<file path="src/rtl/game_pkg.sv">
// Shared types and helpers for the guess/key load register arbiter.
package game_pkg;

   localparam int unsigned DATA_W_DEF = 4;
   localparam int unsigned MAX_REQ    = 8;
   localparam int unsigned IDX_W      = 3;

   typedef enum logic [1:0] {
      ST_IDLE     = 2'd0,
      ST_GRANT    = 2'd1,
      ST_COOLDOWN = 2'd2
   } state_e;

   typedef struct packed {
      logic             valid;
      logic [IDX_W-1:0] idx;
   } rr_pick_t;

   // First set bit of elig scanning rr, rr+1, ... modulo n.
   function automatic rr_pick_t rr_first_set(input logic [MAX_REQ-1:0] elig,
                                             input int unsigned        n,
                                             input int unsigned        rr);
      rr_pick_t    r;
      int unsigned j;
      r.valid = 1'b0;
      r.idx   = '0;
      for (int unsigned k = 0; k < MAX_REQ; k++) begin
         j = (rr + k) % n;
         if (k < n && !r.valid && elig[3'(j)]) begin
            r.valid = 1'b1;
            r.idx   = IDX_W'(j);
         end
      end
      return r;
   endfunction

endpackage

</file>
<file path="src/rtl/rr_priority_picker.sv">
// Combinational round-robin winner selection over the eligible vector.
module rr_priority_picker
   import game_pkg::*;
#(
   parameter int unsigned NUM_REQ = 2,
   parameter int unsigned IDW     = (NUM_REQ > 1) ? $clog2(NUM_REQ) : 1
) (
   input  logic [NUM_REQ-1:0] eligible_i,
   input  logic [IDW-1:0]     rr_i,
   output logic               valid_o,
   output logic [IDW-1:0]     win_o
);

   rr_pick_t pick;

   always_comb begin
      pick    = rr_first_set(MAX_REQ'(eligible_i), NUM_REQ, 32'(rr_i));
      valid_o = pick.valid;
      win_o   = IDW'(pick.idx);
   end

endmodule

</file>
<file path="src/rtl/load_register_arbiter.sv">
// Round-robin arbiter sharing one parallel-load register between players,
// with per-player load budgets and a cooldown gap after each load.
module load_register_arbiter
   import game_pkg::*;
#(
   parameter int unsigned NUM_REQ   = 2,
   parameter int unsigned DATA_W    = DATA_W_DEF,
   parameter int unsigned MAX_LOADS = 15,
   parameter int unsigned COOLDOWN  = 1,
   localparam int unsigned IDW      = (NUM_REQ > 1) ? $clog2(NUM_REQ) : 1,
   localparam int unsigned CW       = $clog2(MAX_LOADS + 1)
) (
   input  logic                      clk,
   input  logic                      reset,
   input  logic [NUM_REQ-1:0]        req,
   input  logic [NUM_REQ*DATA_W-1:0] req_data,
   input  logic                      clear_budget,
   output logic                      load,
   output logic [DATA_W-1:0]         load_data,
   output logic [NUM_REQ-1:0]        ack,
   output logic [IDW-1:0]            grant_id,
   output logic                      busy,
   output logic [NUM_REQ-1:0]        exhausted
);

   state_e              state_q, state_d;
   logic [3:0]          cd_q, cd_d;
   logic                load_q, load_d;
   logic [DATA_W-1:0]   load_data_q, load_data_d;
   logic [NUM_REQ-1:0]  ack_q, ack_d;
   logic [IDW-1:0]      grant_id_q, grant_id_d;
   logic [IDW-1:0]      rr_q, rr_d;
   logic                busy_q, busy_d;
   logic [CW-1:0]       count_q [NUM_REQ];
   logic [CW-1:0]       count_d [NUM_REQ];
   logic [NUM_REQ-1:0]  exhausted_q, exhausted_d;
   logic [NUM_REQ-1:0]  eligible;
   logic                pick_valid;
   logic [IDW-1:0]      pick_idx;
   logic [DATA_W-1:0]   pick_data;
   logic                inc;

   assign eligible = req & ~exhausted_q;

   rr_priority_picker #(
      .NUM_REQ (NUM_REQ),
      .IDW     (IDW)
   ) u_picker (
      .eligible_i (eligible),
      .rr_i       (rr_q),
      .valid_o    (pick_valid),
      .win_o      (pick_idx)
   );

   // Winner's data lane.
   always_comb begin
      pick_data = '0;
      for (int i = 0; i < int'(NUM_REQ); i++) begin
         if (pick_idx == IDW'(i)) pick_data = req_data[i*DATA_W +: DATA_W];
      end
   end

   // Next-state and registered-output logic.
   always_comb begin
      state_d     = state_q;
      cd_d        = cd_q;
      load_d      = 1'b0;
      ack_d       = '0;
      load_data_d = load_data_q;
      grant_id_d  = grant_id_q;
      rr_d        = rr_q;
      inc         = 1'b0;
      case (state_q)
         ST_IDLE: begin
            if (pick_valid) begin
               load_data_d = pick_data;
               grant_id_d  = pick_idx;
               load_d      = 1'b1;
               ack_d       = NUM_REQ'(1) << pick_idx;
               state_d     = ST_GRANT;
            end
         end
         ST_GRANT: begin
            inc  = 1'b1;
            rr_d = (grant_id_q == IDW'(NUM_REQ - 1)) ? '0 : grant_id_q + IDW'(1);
            if (COOLDOWN > 0) begin
               state_d = ST_COOLDOWN;
               cd_d    = 4'(COOLDOWN);
            end else begin
               state_d = ST_IDLE;
            end
         end
         ST_COOLDOWN: begin
            if (cd_q <= 4'd1) begin
               state_d = ST_IDLE;
               cd_d    = '0;
            end else begin
               cd_d = cd_q - 4'd1;
            end
         end
         default: state_d = ST_IDLE;
      endcase
      busy_d = (state_d != ST_IDLE);
   end

   // Saturating per-player load counters; a clear outranks a same-cycle increment.
   always_comb begin
      for (int i = 0; i < int'(NUM_REQ); i++) begin
         count_d[i] = count_q[i];
         if (clear_budget) begin
            count_d[i] = '0;
         end else if (inc && grant_id_q == IDW'(i) && count_q[i] != CW'(MAX_LOADS)) begin
            count_d[i] = count_q[i] + CW'(1);
         end
         exhausted_d[i] = (count_d[i] == CW'(MAX_LOADS));
      end
   end

   always_ff @(posedge clk) begin
      if (reset) begin
         state_q     <= ST_IDLE;
         cd_q        <= '0;
         load_q      <= 1'b0;
         load_data_q <= '0;
         ack_q       <= '0;
         grant_id_q  <= '0;
         rr_q        <= '0;
         busy_q      <= 1'b0;
         exhausted_q <= '0;
         for (int i = 0; i < int'(NUM_REQ); i++) count_q[i] <= '0;
      end else begin
         state_q     <= state_d;
         cd_q        <= cd_d;
         load_q      <= load_d;
         load_data_q <= load_data_d;
         ack_q       <= ack_d;
         grant_id_q  <= grant_id_d;
         rr_q        <= rr_d;
         busy_q      <= busy_d;
         exhausted_q <= exhausted_d;
         for (int i = 0; i < int'(NUM_REQ); i++) count_q[i] <= count_d[i];
      end
   end

   assign load      = load_q;
   assign load_data = load_data_q;
   assign ack       = ack_q;
   assign grant_id  = grant_id_q;
   assign busy      = busy_q;
   assign exhausted = exhausted_q;

endmodule

</file>
<file path="config.mk">
export PLATFORM = asap7
export DESIGN_NAME = load_register_arbiter
export DESIGN_NICKNAME = d
export VERILOG_FILES = /design/src/rtl/game_pkg.sv /design/src/rtl/rr_priority_picker.sv /design/src/rtl/load_register_arbiter.sv
export SDC_FILE = /design/constraint.sdc
export NUM_CORES = 1
export LEC_CHECK = 0
export BUFFER_PORTS_ARGS = -buffer_cell BUFx2_ASAP7_75t_R
export CORE_ASPECT_RATIO = 1.25
export CORE_MARGIN = 2
export CORE_UTILIZATION = 50
export CORNER = WC
export CTS_CLUSTER_DIAMETER = 50
export DETAILED_ROUTE_END_ITERATION = 7
export PLACE_DENSITY = 0.86
export SLEW_MARGIN = 20
export SYNTH_ARGS = -nofsm -noshare
export SYNTH_HDL_FRONTEND = slang
export SYNTH_SLANG_ARGS = --single-unit
</file>
<file path="constraint.sdc">
# times in ps, capacitances in fF
create_clock -name clk -period 355 [get_ports clk]
set_input_delay 17.75 -clock clk [delete_from_list [all_inputs] [get_ports clk]]
set_output_delay 17.75 -clock clk [all_outputs]
set_load 2 [all_outputs]
</file>
==> out/metrics.yaml, run 1 <==
layout:
  instances_no_fill: 215
  nFillCells: 179
  antennaDiodeCount: 0
  regArea_um2: 7.58
  postLayoutCellArea_um2: 21.0
  multiInputGateArea_um2: 8.05
  utilization: 0.618
  final_nets: 181
  area.growth.synth_to_final_pct: 17.7
  drive_gt1_frac: 0.395
synth:
  synth_top_area_frac: 0.426
  yosysSeqAreaShare: 0.426
  synth_cells: 140
  yosysWarnings: 1
  dominantRegCellSynth: "DFFHQNx1"
  ys_ff_latch: 26
  synth_nets: 153
  avgSynthCellArea_um2: 0.127
  synth_top_area_cell: "DFFHQNx1"
  async_reset_ff_frac: 0
  ys_types: 26
  synth_area_um2: 17.8
  synth_area_leaders: "DFFHQNx1 43%, OA211x2 5.9%, NAND2x1 5.4%"
route:
  post-route-drc-count: 0
  wl_m4_um: 17
  antenna_left: 0
  drt_iter0_drc: 17
  vias: 1208
  finalWirelength_um: 323
  post_drt_wl_per_cell_um: 1.50
  dr.pass1.iters: 3
  via_per_inst: 5.62
  dr_wl_m3_um: 157
  wl_m2_um: 133
placed_design:
  port_buffers: 23
  hpwlAfterDp_um: 257
  gp_congestion: 0.486
  place_inst: 204
  place_ws_ps: 34.6
  postPlaceCellArea_um2: 20.2
setup_path:
  ff2ff_path_depth: 5
  cp_max_fo: 7
  criticalPathCategory: "register to register"
  rr_endpoint: "count_q[0][7]"
  end_kind: "register"
  arrival_ps: 406
  r2r-start: "state_q[1]"
  worst-r2r-setup-slack_ps: 8
  crit_required_ps: 415
  worstSetupStartpointType: "register"
power_and_ir_drop:
  powerDensity_nw_per_um2: 6160
  leakagePower_nw: 245
  peakVddDrop_v: 0.00240
floorplanning:
  io_pins: 24
  dieWidth_um: 9.34
  num_rows: 24
  core_region_area_um2: 33.9
  design.die.area_um2: 99.7
  initial_core_util: 0.525
  die_h_um: 10.7
timing:
  hold_violations: 0
  worstMarginPinSlew_ps: 83.6
  rsz0062_at_grt: "false"
  post-route-min-period_ps: 347
  fin_crit_sh: 0.976
  fmax_mhz: 2890
  max-slew-margin-rel: 0.739
  timing.final.ws_setup_ps: 8.44
  setup_tns_ps: 0
  finClkSkew_ps: 8.54
  slew_viol_final: 0
  setup_viol: 0
hold_path:
  hold_path_end: "load_data[0]"
  worstHoldStart: "req_data[4]"
  hp-class: "input pin to register"
  hold_path_depth: 3
global_routing:
  track_usage: 0.0410
  grt_pass1_wl_um: 531
  grt_pass1_vias: 1213
  overflow: 0
  grt_max_degree: 16
run:
  cap_violations: 0
clock_tree:
  clk_pin_slew_ps: 71
  cts-root-buf: "BUFx2"
  cts_htree_levels: 1
  cts_tree: "done"
  cts.sinks: 26
  cts_buffers: 3
  post-cts-setup-buffers: 0
  clk_path_buf_depth: 2
  insertion_delay_ps: 77
outcome:
  status: "finished, final reports clean"
-- worst max-delay path, cell delays in order (launching register included) --
cell	delay, ps
DFFHQNx1	107
INVx4	23
OR4x1	83
OR3x1	59
AOI211x1	24
BUFx2	33
-- worst max path at each step --
stage	startpoint	end	slack [ps]	cells after the start
2_1_floorplan	state_q[1]	count_q[0][6]	4	5
3_3_place_gp	state_q[0]	load_data[0]	42	5
3_5_place_dp	state_q[0]	load_data[3]	35	5
4_1_cts	state_q[1]	count_q[0][7]	10	5
5_1_grt	state_q[1]	count_q[0][7]	0.3	5
6_report	state_q[1]	count_q[0][7]	8	5
-- registers in the layout (all words and copies together) (netlist names) --
signal,count
grant_id,1
cd_q,4
exhausted,2
busy,1
state_q,2
load_data,4
count_q,8
rr_q,1
load,1
ack,2
-- cell families (layout without fill, tap and decap cells) --
logic type | count (synthesis) | in the layout | synth area share
and+or+nand+nor | 45 | 45 | 0.235
buffers and inverters | 35 | 62 | 0.123
AOI/OAI and AO/OA | 34 | 34 | 0.217
DFF | 26 | 26 | 0.426
-- placed cells by master, fill, tap and decap left out --
cell      Yosys  routed
OA211x2       9       9
AND4x1        1       1
OAI21x1       4       4
AO21x1        8       8
OR4x1         1       1
AND3x1        6       6
INVx4         1       1
OA21x2        7       7
AND5x1        3       3
NOR2x1        9       9
OR3x1         6       6
OR5x2         1       1
AOI211x1      2       2
OR4x2         1       1
NAND2x1      11      11
INVx3         1       2
INVx2         1       1
AOI21x1       2       2
AND2x2        5       5
BUFx2         9      38
NOR2x2        1       1
DFFHQNx1     26      26
INVx1        20      20
AOI22x1       1       1
AOI221x1      1       1
-- timing repair --
| item | in CTS | in global routing |
|---|---|---|
| gates resized for setup | 0 | 0 |
| hold buffers | 7 | 0 |
| endpoints found under the hold margin | 13 | 0 |
-- stage by stage --
step | hold WS, ps | power (mW)
3_3_place_gp | 44.9 | 0.102
3_5_place_dp | 45.9 | 0.102
5_1_grt | 2.10 | 0.133
4_1_cts | 5.68 | 0.130
2_1_floorplan | 11.5 | 0.0978
6_report | 7.96 | 0.129
-- layer usage --
layer  vias to the layer above  part of all wire  track usage
M1                         516                 -            -
M2                         633              0.41       0.0844
M3                          46              0.49       0.0817
M4                          13             0.053       0.0113
M5                           0             0.046       0.0224
M6                           0                 0            0
M7                           -                 0            0
-- synthesized netlist by cell type (2+ instances only) --
cell	n
AND5x1	3
OAI21x1	4
AOI211x1	2
BUFx6f	3
DFFHQNx1	26
INVx1	20
NAND2x1	11
AO21x1	8
OA211x2	9
OA21x2	7
AOI21x1	2
OR3x1	6
NOR2x1	9
BUFx2	9
AND2x2	5
AND3x1	6
-- area by class of cell --
| type | instances | share of cell area |
|---|---|---|
| Multi-Input combinational cell | 79 | 0.384 |
| Inverter | 23 | 0.0522 |
| Sequential cell | 26 | 0.362 |
| Clock buffer | 3 | 0.0104 |
| Clock inverter | 1 | 0.00348 |
| Tap cell | 48 | 0.0668 |
| Timing Repair Buffer | 35 | 0.122 |
-- power breakdown --
group	switching (mW)	total [mW]	internal [mW]
sequential	0.00269	0.0754	0.0727
combinational	0.0128	0.0250	0.0120
clock	0.0208	0.0287	0.00792
No activity file was read; power rests on OpenSTA's default activity.
==> run 2, diff against run 1 <==
--- a/config.mk
+++ b/config.mk
@@ -8,7 +8,7 @@
 export BUFFER_PORTS_ARGS = -buffer_cell BUFx2_ASAP7_75t_R
 export CORE_ASPECT_RATIO = 1.25
 export CORE_MARGIN = 2
-export CORE_UTILIZATION = 50
+export CORE_UTILIZATION = 49
 export CORNER = WC
 export CTS_CLUSTER_DIAMETER = 50
 export DETAILED_ROUTE_END_ITERATION = 7
@@ -16,4 +16,6 @@
 export SLEW_MARGIN = 20
 export SYNTH_ARGS = -nofsm -noshare
 export SYNTH_HDL_FRONTEND = slang
+export SYNTH_HIERARCHICAL = 1
+export SYNTH_MINIMUM_KEEP_SIZE = 0
 export SYNTH_SLANG_ARGS = --single-unit
==> run 2 against run 1 <==
Compared with the run above: sequential share of layout area is 1.1 points higher; global-route usage is 0.073 points lower; synthesized cell count is 4.3% lower; hold slack worse by 3.3 ps; clock power is 12% lower; cell count is 1.9% lower; total power is 6.6% lower; combinational power is 15% lower.
==> out/metrics.yaml, run 2 <==
clock_tree:
  cts-resized-gates: 0  # unchanged
  clk_path_buf_depth: 2  # unchanged
  post-cts-setup-buffers: 0  # unchanged
  clk_pin_slew_ps: 60  # was 71 ps
  holdBufCountCts: 9  # was 7
  cts_buffers: 3  # unchanged
  cts.sinks: 26  # unchanged
  cts_htree_levels: 1  # unchanged
  insertion_delay_ps: 73  # was 77 ps
  cts_tree: "done"  # unchanged
  cts-root-buf: "BUFx2"  # unchanged
global_routing:
  track_usage: 0.0403  # was 0.0410
  overflow: 0  # unchanged
  grt_pass1_wl_um: 505  # was 531 um
  grt_max_degree: 14  # was 16
  grt_pass1_vias: 1115  # was 1213
timing:
  slew_viol_final: 0  # unchanged
  rsz0062_at_grt: "false"  # unchanged
  hold_violations: 0  # unchanged
  max-slew-margin-rel: 0.750  # was 0.739
  worstMarginPinSlew_ps: 79.9  # was 83.6 ps
  setup_tns_ps: 0  # unchanged
  setup_viol: 0  # unchanged
  fin_crit_sh: 0.922  # was 0.976
  finClkSkew_ps: 7.11  # was 8.54 ps
  post-route-min-period_ps: 327  # was 347 ps
  fmax_mhz: 3060  # was 2890 MHz
synth:
  synth_cells: 134  # was 140
  ys_types: 27  # was 26
  async_reset_ff_frac: 0  # unchanged
  synth_top_area_frac: 0.450  # was 0.426
  synth_area_um2: 16.8  # was 17.8 um2
  avgSynthCellArea_um2: 0.126  # was 0.127 um2
  ys_top_cells_by_count: "26 x DFFHQNx1, 25 x INVx1, 11 x AND2x2"  # was 26 x DFFHQNx1, 20 x INVx1, 11 x NAND2x1
  dominantRegCellSynth: "DFFHQNx1"  # unchanged
  synth.most_common_cell: "DFFHQNx1"  # unchanged
  yosysSeqAreaShare: 0.450  # was 0.426
  ys_ff_latch: 26  # unchanged
  yosysWarnings: 33  # was 1
  synth_top_area_cell: "DFFHQNx1"  # unchanged
  synth_area_leaders: "DFFHQNx1 45%, INVx1 6.5%, AND2x2 5.7%"  # was DFFHQNx1 43%, OA211x2 5.9%, NAND2x1 5.4%
  synth_nets: 147  # was 153
floorplanning:
  design.die.area_um2: 97.6  # was 99.7 um2
  io_pins: 24  # unchanged
  dieWidth_um: 9.24  # was 9.34 um
  core_region_area_um2: 32.2  # was 33.9 um2
  initial_core_util: 0.523  # was 0.525
  die_h_um: 10.6  # was 10.7 um
  num_rows: 23  # was 24
route:
  drt_iter0_drc: 36  # was 17
  dr.pass1.iters: 2  # was 3
  vias: 1197  # was 1208
  antenna_left: 0  # unchanged
  dr_wl_m3_um: 142  # was 157 um
  wl_m2_um: 131  # was 133 um
  finalWirelength_um: 312  # was 323 um
  wl_m4_um: 31  # was 17 um
  post-route-drc-count: 0  # unchanged
  via_per_inst: 5.67  # was 5.62
  post_drt_wl_per_cell_um: 1.48  # was 1.50 um
power_and_ir_drop:
  powerDensity_nw_per_um2: 5930  # was 6160 nW/um2
  leakagePower_nw: 237  # was 245 nW
  peakVddDrop_v: 0.00370  # was 0.00240 V
layout:
  drive_gt1_frac: 0.382  # was 0.395
  nFillCells: 171  # was 179
  antennaDiodeCount: 0  # unchanged
  final_nets: 180  # was 181
  final_common_cell: "BUFx2"  # unchanged
  area.growth.synth_to_final_pct: 20.7  # was 17.7%
  final_cell_mix: "38 x BUFx2, 26 x DFFHQNx1, 25 x INVx1, 11 x AND2x2"  # was 38 x BUFx2, 26 x DFFHQNx1, 20 x INVx1, 11 x NAND2x1
  multiInputGateArea_um2: 7.39  # was 8.05 um2
  max_flop_register: "count_q"  # unchanged
  largest_reg_flops: 8  # unchanged
  instances_no_fill: 211  # was 215
  regArea_um2: 7.58  # unchanged
  utilization: 0.631  # was 0.618
  postLayoutCellArea_um2: 20.3  # was 21.0 um2
run:
  cap_violations: 0  # unchanged
setup_path:
  criticalPathCategory: "register to register"  # unchanged
  ff2ff_path_depth: 5  # unchanged
  end_kind: "register"  # unchanged
  arrival_ps: 380  # was 406 ps
  cp_max_fo: 6  # was 7
  worstSetupStartpointType: "register"  # unchanged
  crit_required_ps: 408  # was 415 ps
placed_design:
  hpwlAfterDp_um: 242  # was 257 um
  postPlaceCellArea_um2: 19.4  # was 20.2 um2
  place_inst: 199  # was 204
  gp_congestion: 0.495  # was 0.486
  port_buffers: 23  # unchanged
hold_path:
  hold_path_depth: 4  # was 3
  hp-class: "input pin to register"  # unchanged
outcome:
  status: "finished, final reports clean"  # unchanged
run 2: cell types whose count changed after synthesis, sizes merged, moves of 3 or more:
cell,before,now
NAND2,11,3
OA21,7,2
AND2,5,11
OR2,0,3
BUF,12,7
INV,23,27
AO22,0,4
OA211,9,5
run 2: logic make-up (layout without fill, tap and decap cells):
family | Yosys count | after routing | synth area share
buffers and inverters | 34 | 65 | 0.111
DFF | 26 | 26 | 0.450
AOI/OAI and AO/OA | 26 | 26 | 0.175
and+or+nand+nor | 48 | 48 | 0.264
run 2: worst max-delay path, cell delays in order (launching register included):
cell and delay [ps]:
DFFHQNx1 94, AND2x2 37, OR2x4 34, AND3x1 56, AND2x2 50, AO22x1 36
run 2: cell type report:
class	instances	area share
sequential	26	0.373
tap	46	0.0660
timing repair buffer	35	0.126
multi-input combinational	74	0.364
clock buffer	3	0.0108
inverter	27	0.0610
run 2: per-layer routing:
metal  track usage  up-vias  part of all wire
M1               -      503                 -
M2          0.0876      622              0.42
M3          0.0743       67              0.46
M4          0.0172        5             0.099
M5          0.0175        0             0.022
M6               0        0                 0
M7               0        -                 0
run 2: worst paths after layout:
kind	startpoint	endpoint	slack (ps)
max	exhausted[1]	load_data[1]	28
min	reset	cd_q[3]	5
max reg2reg	exhausted[1]	load_data[1]	28
min reg2reg	count_q[0][3]	count_q[0][3]	90
run 2: metrics by stage:
step           total power [mW]  hold slack [ps]  setup WS [ps]
2_1_floorplan            0.0918             12.6          0.312
3_3_place_gp             0.0968             43.9           46.9
3_5_place_dp             0.0972             44.7           39.8
4_1_cts                   0.121             5.22           31.3
5_1_grt                   0.124             4.07           20.1
6_report                  0.121             4.69           27.8
run 2: report_power, final:
group	switching [mW]	total, mW	internal, mW	leakage (nW)
Sequential	0.00175	0.0741	0.0723	68.6
Combinational	0.0104	0.0213	0.0107	166
Clock	0.0183	0.0252	0.00688	2.83
==> run 3, diff against run 2 <==
--- a/config.mk
+++ b/config.mk
@@ -8,11 +8,11 @@
 export BUFFER_PORTS_ARGS = -buffer_cell BUFx2_ASAP7_75t_R
 export CORE_ASPECT_RATIO = 1.25
 export CORE_MARGIN = 2
-export CORE_UTILIZATION = 49
+export CORE_UTILIZATION = 55
 export CORNER = WC
 export CTS_CLUSTER_DIAMETER = 50
 export DETAILED_ROUTE_END_ITERATION = 7
-export PLACE_DENSITY = 0.86
+export PLACE_DENSITY = 0.9
 export SLEW_MARGIN = 20
 export SYNTH_ARGS = -nofsm -noshare
 export SYNTH_HDL_FRONTEND = slang
==> constraint.sdc (replaced) <==
# times in ps, capacitances in fF
create_clock -name clk -period 302 [get_ports clk]
set_input_delay 15.1 -clock clk [delete_from_list [all_inputs] [get_ports clk]]
set_output_delay 15.1 -clock clk [all_outputs]
set_load 2 [all_outputs]
==> run 3 against run 2 <==
Compared with the run above: the run now ends with setup timing unresolved; sequential share of layout area shrank 3.2 points; utilization grew 14 points; non-clock buffer count grew 17; clock-buffer cell count is the same; maximum frequency grew 0.61%; register-to-register slack lost 51 ps; critical path type unchanged.
==> out/metrics.yaml, run 3 (synthesized netlist as in run 2, its figures left out) <==
timing:
  finClkSkew_ps: 9.40  # was 7.11 ps
  fin_crit_sh: 1.08  # was 0.922
  timing.final.ws_setup_ps: -23.2  # was 27.8 ps
  max-slew-margin-rel: 0.711  # was 0.750
  fmax_mhz: 3080  # was 3060 MHz
  rsz0062_at_grt: "true"  # was false
  hold_violations: 0  # unchanged
  slew_viol_final: 0  # unchanged
  worstMarginPinSlew_ps: 92.4  # was 79.9 ps
  holdWs_ps: 10.4  # was 4.69 ps
  setup_viol: 18  # was 0
  post-route-min-period_ps: 325  # was 327 ps
clock_tree:
  cts_htree_levels: 1  # unchanged
  insertion_delay_ps: 76  # was 73 ps
  cts_tree: "done"  # unchanged
  clk_pin_slew_ps: 70  # was 60 ps
  cts_buffers: 3  # unchanged
  cts.sinks: 26  # unchanged
  clk_path_buf_depth: 2  # unchanged
  cts-root-buf: "BUFx2"  # unchanged
layout:
  drive_gt1_frac: 0.475  # was 0.382
  final_nets: 197  # was 180
  largest_reg_flops: 8  # unchanged
  utilization: 0.769  # was 0.631
  final_cell_mix: "50 x BUFx2, 26 x DFFHQNx1, 24 x INVx1, 10 x AND2x2, 8 x OR3x1"  # was 38 x BUFx2, 26 x DFFHQNx1, 25 x INVx1, 11 x AND2x2
  final_common_cell: "BUFx2"  # unchanged
  area.growth.synth_to_final_pct: 31.9  # was 20.7%
  max_flop_register: "count_q"  # unchanged
  antennaDiodeCount: 0  # unchanged
route:
  vias: 1271  # was 1197
  wl_m4_um: 24  # was 31 um
  wl_m2_um: 117  # was 131 um
  dr.pass1.iters: 3  # was 2
  finalWirelength_um: 349  # was 312 um
  antenna_left: 0  # unchanged
  dr_wl_m3_um: 196  # was 142 um
  drt_iter0_drc: 15  # was 36
  post-route-drc-count: 0  # unchanged
  post_drt_wl_per_cell_um: 1.54  # was 1.48 um
  via_per_inst: 5.60  # was 5.67
global_routing:
  grt_pass1_vias: 1214  # was 1115
  overflow: 0  # unchanged
  grt_max_degree: 16  # was 14
  grt_pass1_wl_um: 540  # was 505 um
  track_usage: 0.0471  # was 0.0403
placed_design:
  port_buffers: 23  # unchanged
  gp_congestion: 0.539  # was 0.495
  hpwlAfterDp_um: 257  # was 242 um
hold_path:
  hold_path_depth: 4  # unchanged
  worstHoldStart: "req_data[5]"  # was reset
  hold_path_end: "load_data[1]"  # was cd_q[3]
  hp-class: "input pin to register"  # unchanged
floorplanning:
  design.die.area_um2: 91.2  # was 97.6 um2
  io_pins: 24  # unchanged
  dieWidth_um: 8.95  # was 9.24 um
  initial_core_util: 0.583  # was 0.523
  num_rows: 22  # was 23
  core_region_area_um2: 28.9  # was 32.2 um2
  die_h_um: 10.2  # was 10.6 um
setup_path:
  rr_endpoint: "busy"  # was load_data[1]
  cpPeakStageDelay_ps: 118  # was 94 ps
  end_kind: "register"  # unchanged
  ff2ff_path_depth: 5  # unchanged
  worst-r2r-setup-slack_ps: -23  # was 28 ps
  cp_max_fo: 6  # unchanged
  crit_chain: "INVx1, OR3x1, BUFx3, AOI21x1, OR2x2"  # was AND2x2, OR2x4, AND3x1, AND2x2, AO22x1
  path_delay_family: "flip-flops"  # was simple AND/OR/NAND/NOR gates
  r2r-start: "state_q[0]"  # was exhausted[1]
  crit_required_ps: 357  # was 408 ps
  crit_path_top_delay_cell: "DFFHQNx1"  # unchanged
  path_buf_inv: 2  # was 0
  worstSetupStartpointType: "register"  # unchanged
  criticalPathCategory: "register to register"  # unchanged
  arrival_ps: 380  # about the same
power_and_ir_drop:
  p_clk_frac: 0.220  # was 0.209
  seq_power_share: 0.582  # was 0.614
  p_comb_frac: 0.198  # was 0.177
  powerDensity_nw_per_um2: 6740  # was 5930 nW/um2
  peakVddDrop_v: 0.00443  # was 0.00370 V
  internal-power_mw: 0.110  # was 0.0899 mW
  sw_frac_of_total: 0.265  # was 0.252
  leakagePower_nw: 277  # was 237 nW
  p_switching_mw: 0.0396  # was 0.0304 mW
outcome:
  status: "finished, violations left"  # was finished, final reports clean
  violations: "setup timing"
run:
  cap_violations: 0  # unchanged
==> run 3: how the worst max path moves through the flow <==
| stage | from | endpoint | slack, ps | depth (start not counted) |
|---|---|---|---|---|
| finish | state_q[0] | busy | -23 | 5 |
| global route | state_q[0] | busy | -32 | 5 |
| CTS | state_q[0] | cd_q[0] | -16 | 4 |
| detailed placement | state_q[0] | cd_q[0] | -5 | 4 |
| global placement | state_q[0] | cd_q[0] | -4 | 4 |
| floorplan | state_q[1] | count_q[0][2] | -52 | 5 |
==> run 3: area by class of cell <==
type,instances,area (um2)
Clock buffer,3,0.219
Clock inverter,1,0.0729
Fill cell,120,6.66
Inverter,27,1.25
Multi-Input combinational cell,74,7.81
Sequential cell,26,7.58
Tap cell,44,1.28
Timing Repair Buffer,52,3.98
==> run 3: routing by layer <==
metal / vias up / share of wire / global-route usage
M1: 538 / - / -
M4: 17 / 0.069 / 0.0205
M7: - / 0 / 0
M2: 650 / 0.34 / 0.0788
M5: 0 / 0.029 / 0.0115
M3: 66 / 0.56 / 0.114
M6: 0 / 0 / 0
==> run 3: power by group through the flow <==
| stage | combinational, mW | clock, mW | sequential, mW |
|---|---|---|---|
| final | 0.0296 | 0.0330 | 0.0871 |
| after global routing | 0.0308 | 0.0358 | 0.0874 |
| after CTS | 0.0289 | 0.0334 | 0.0871 |
| after detailed placement | 0.0253 | 0 | 0.0905 |
| after global placement | 0.0249 | 0 | 0.0905 |
| after floorplan | 0.0177 | 0 | 0.0902 |
==> run 3: repair_timing <==
action                                  4_1_cts  5_1_grt
gates resized for setup                       6        4
hold buffers                                 10        0
gates cloned                                  0        0
endpoints found under the hold margin        14        0
pin swaps                                     8        8
endpoints found under the setup margin       14       20
setup buffers                                 2        3
==> run 3: per-stage QoR <==
stage                     worst slack [ps]  cell area [um2]  total power [mW]  TNS (ps)  std cells
after detailed placement             -5.17             20.3             0.116     -20.3        208
after floorplan                      -52.5             16.9             0.108      -120        134
after global routing                 -31.6             22.2             0.154      -291        227
after global placement               -3.51             20.3             0.115     -3.51        208
after CTS                            -16.2             21.7             0.149     -81.0        224
final                                -23.2             22.2             0.150      -135        227
==> run 3: worst register-to-register path, delay by kind of cell, from the launching register on <==
| family | cells | stage delay [ps] |
|---|---|---|
| compound gates | 1 | 23 |
| flops | 1 | 118 |
| buf+inv | 2 | 70 |
| simple gates | 2 | 94 |
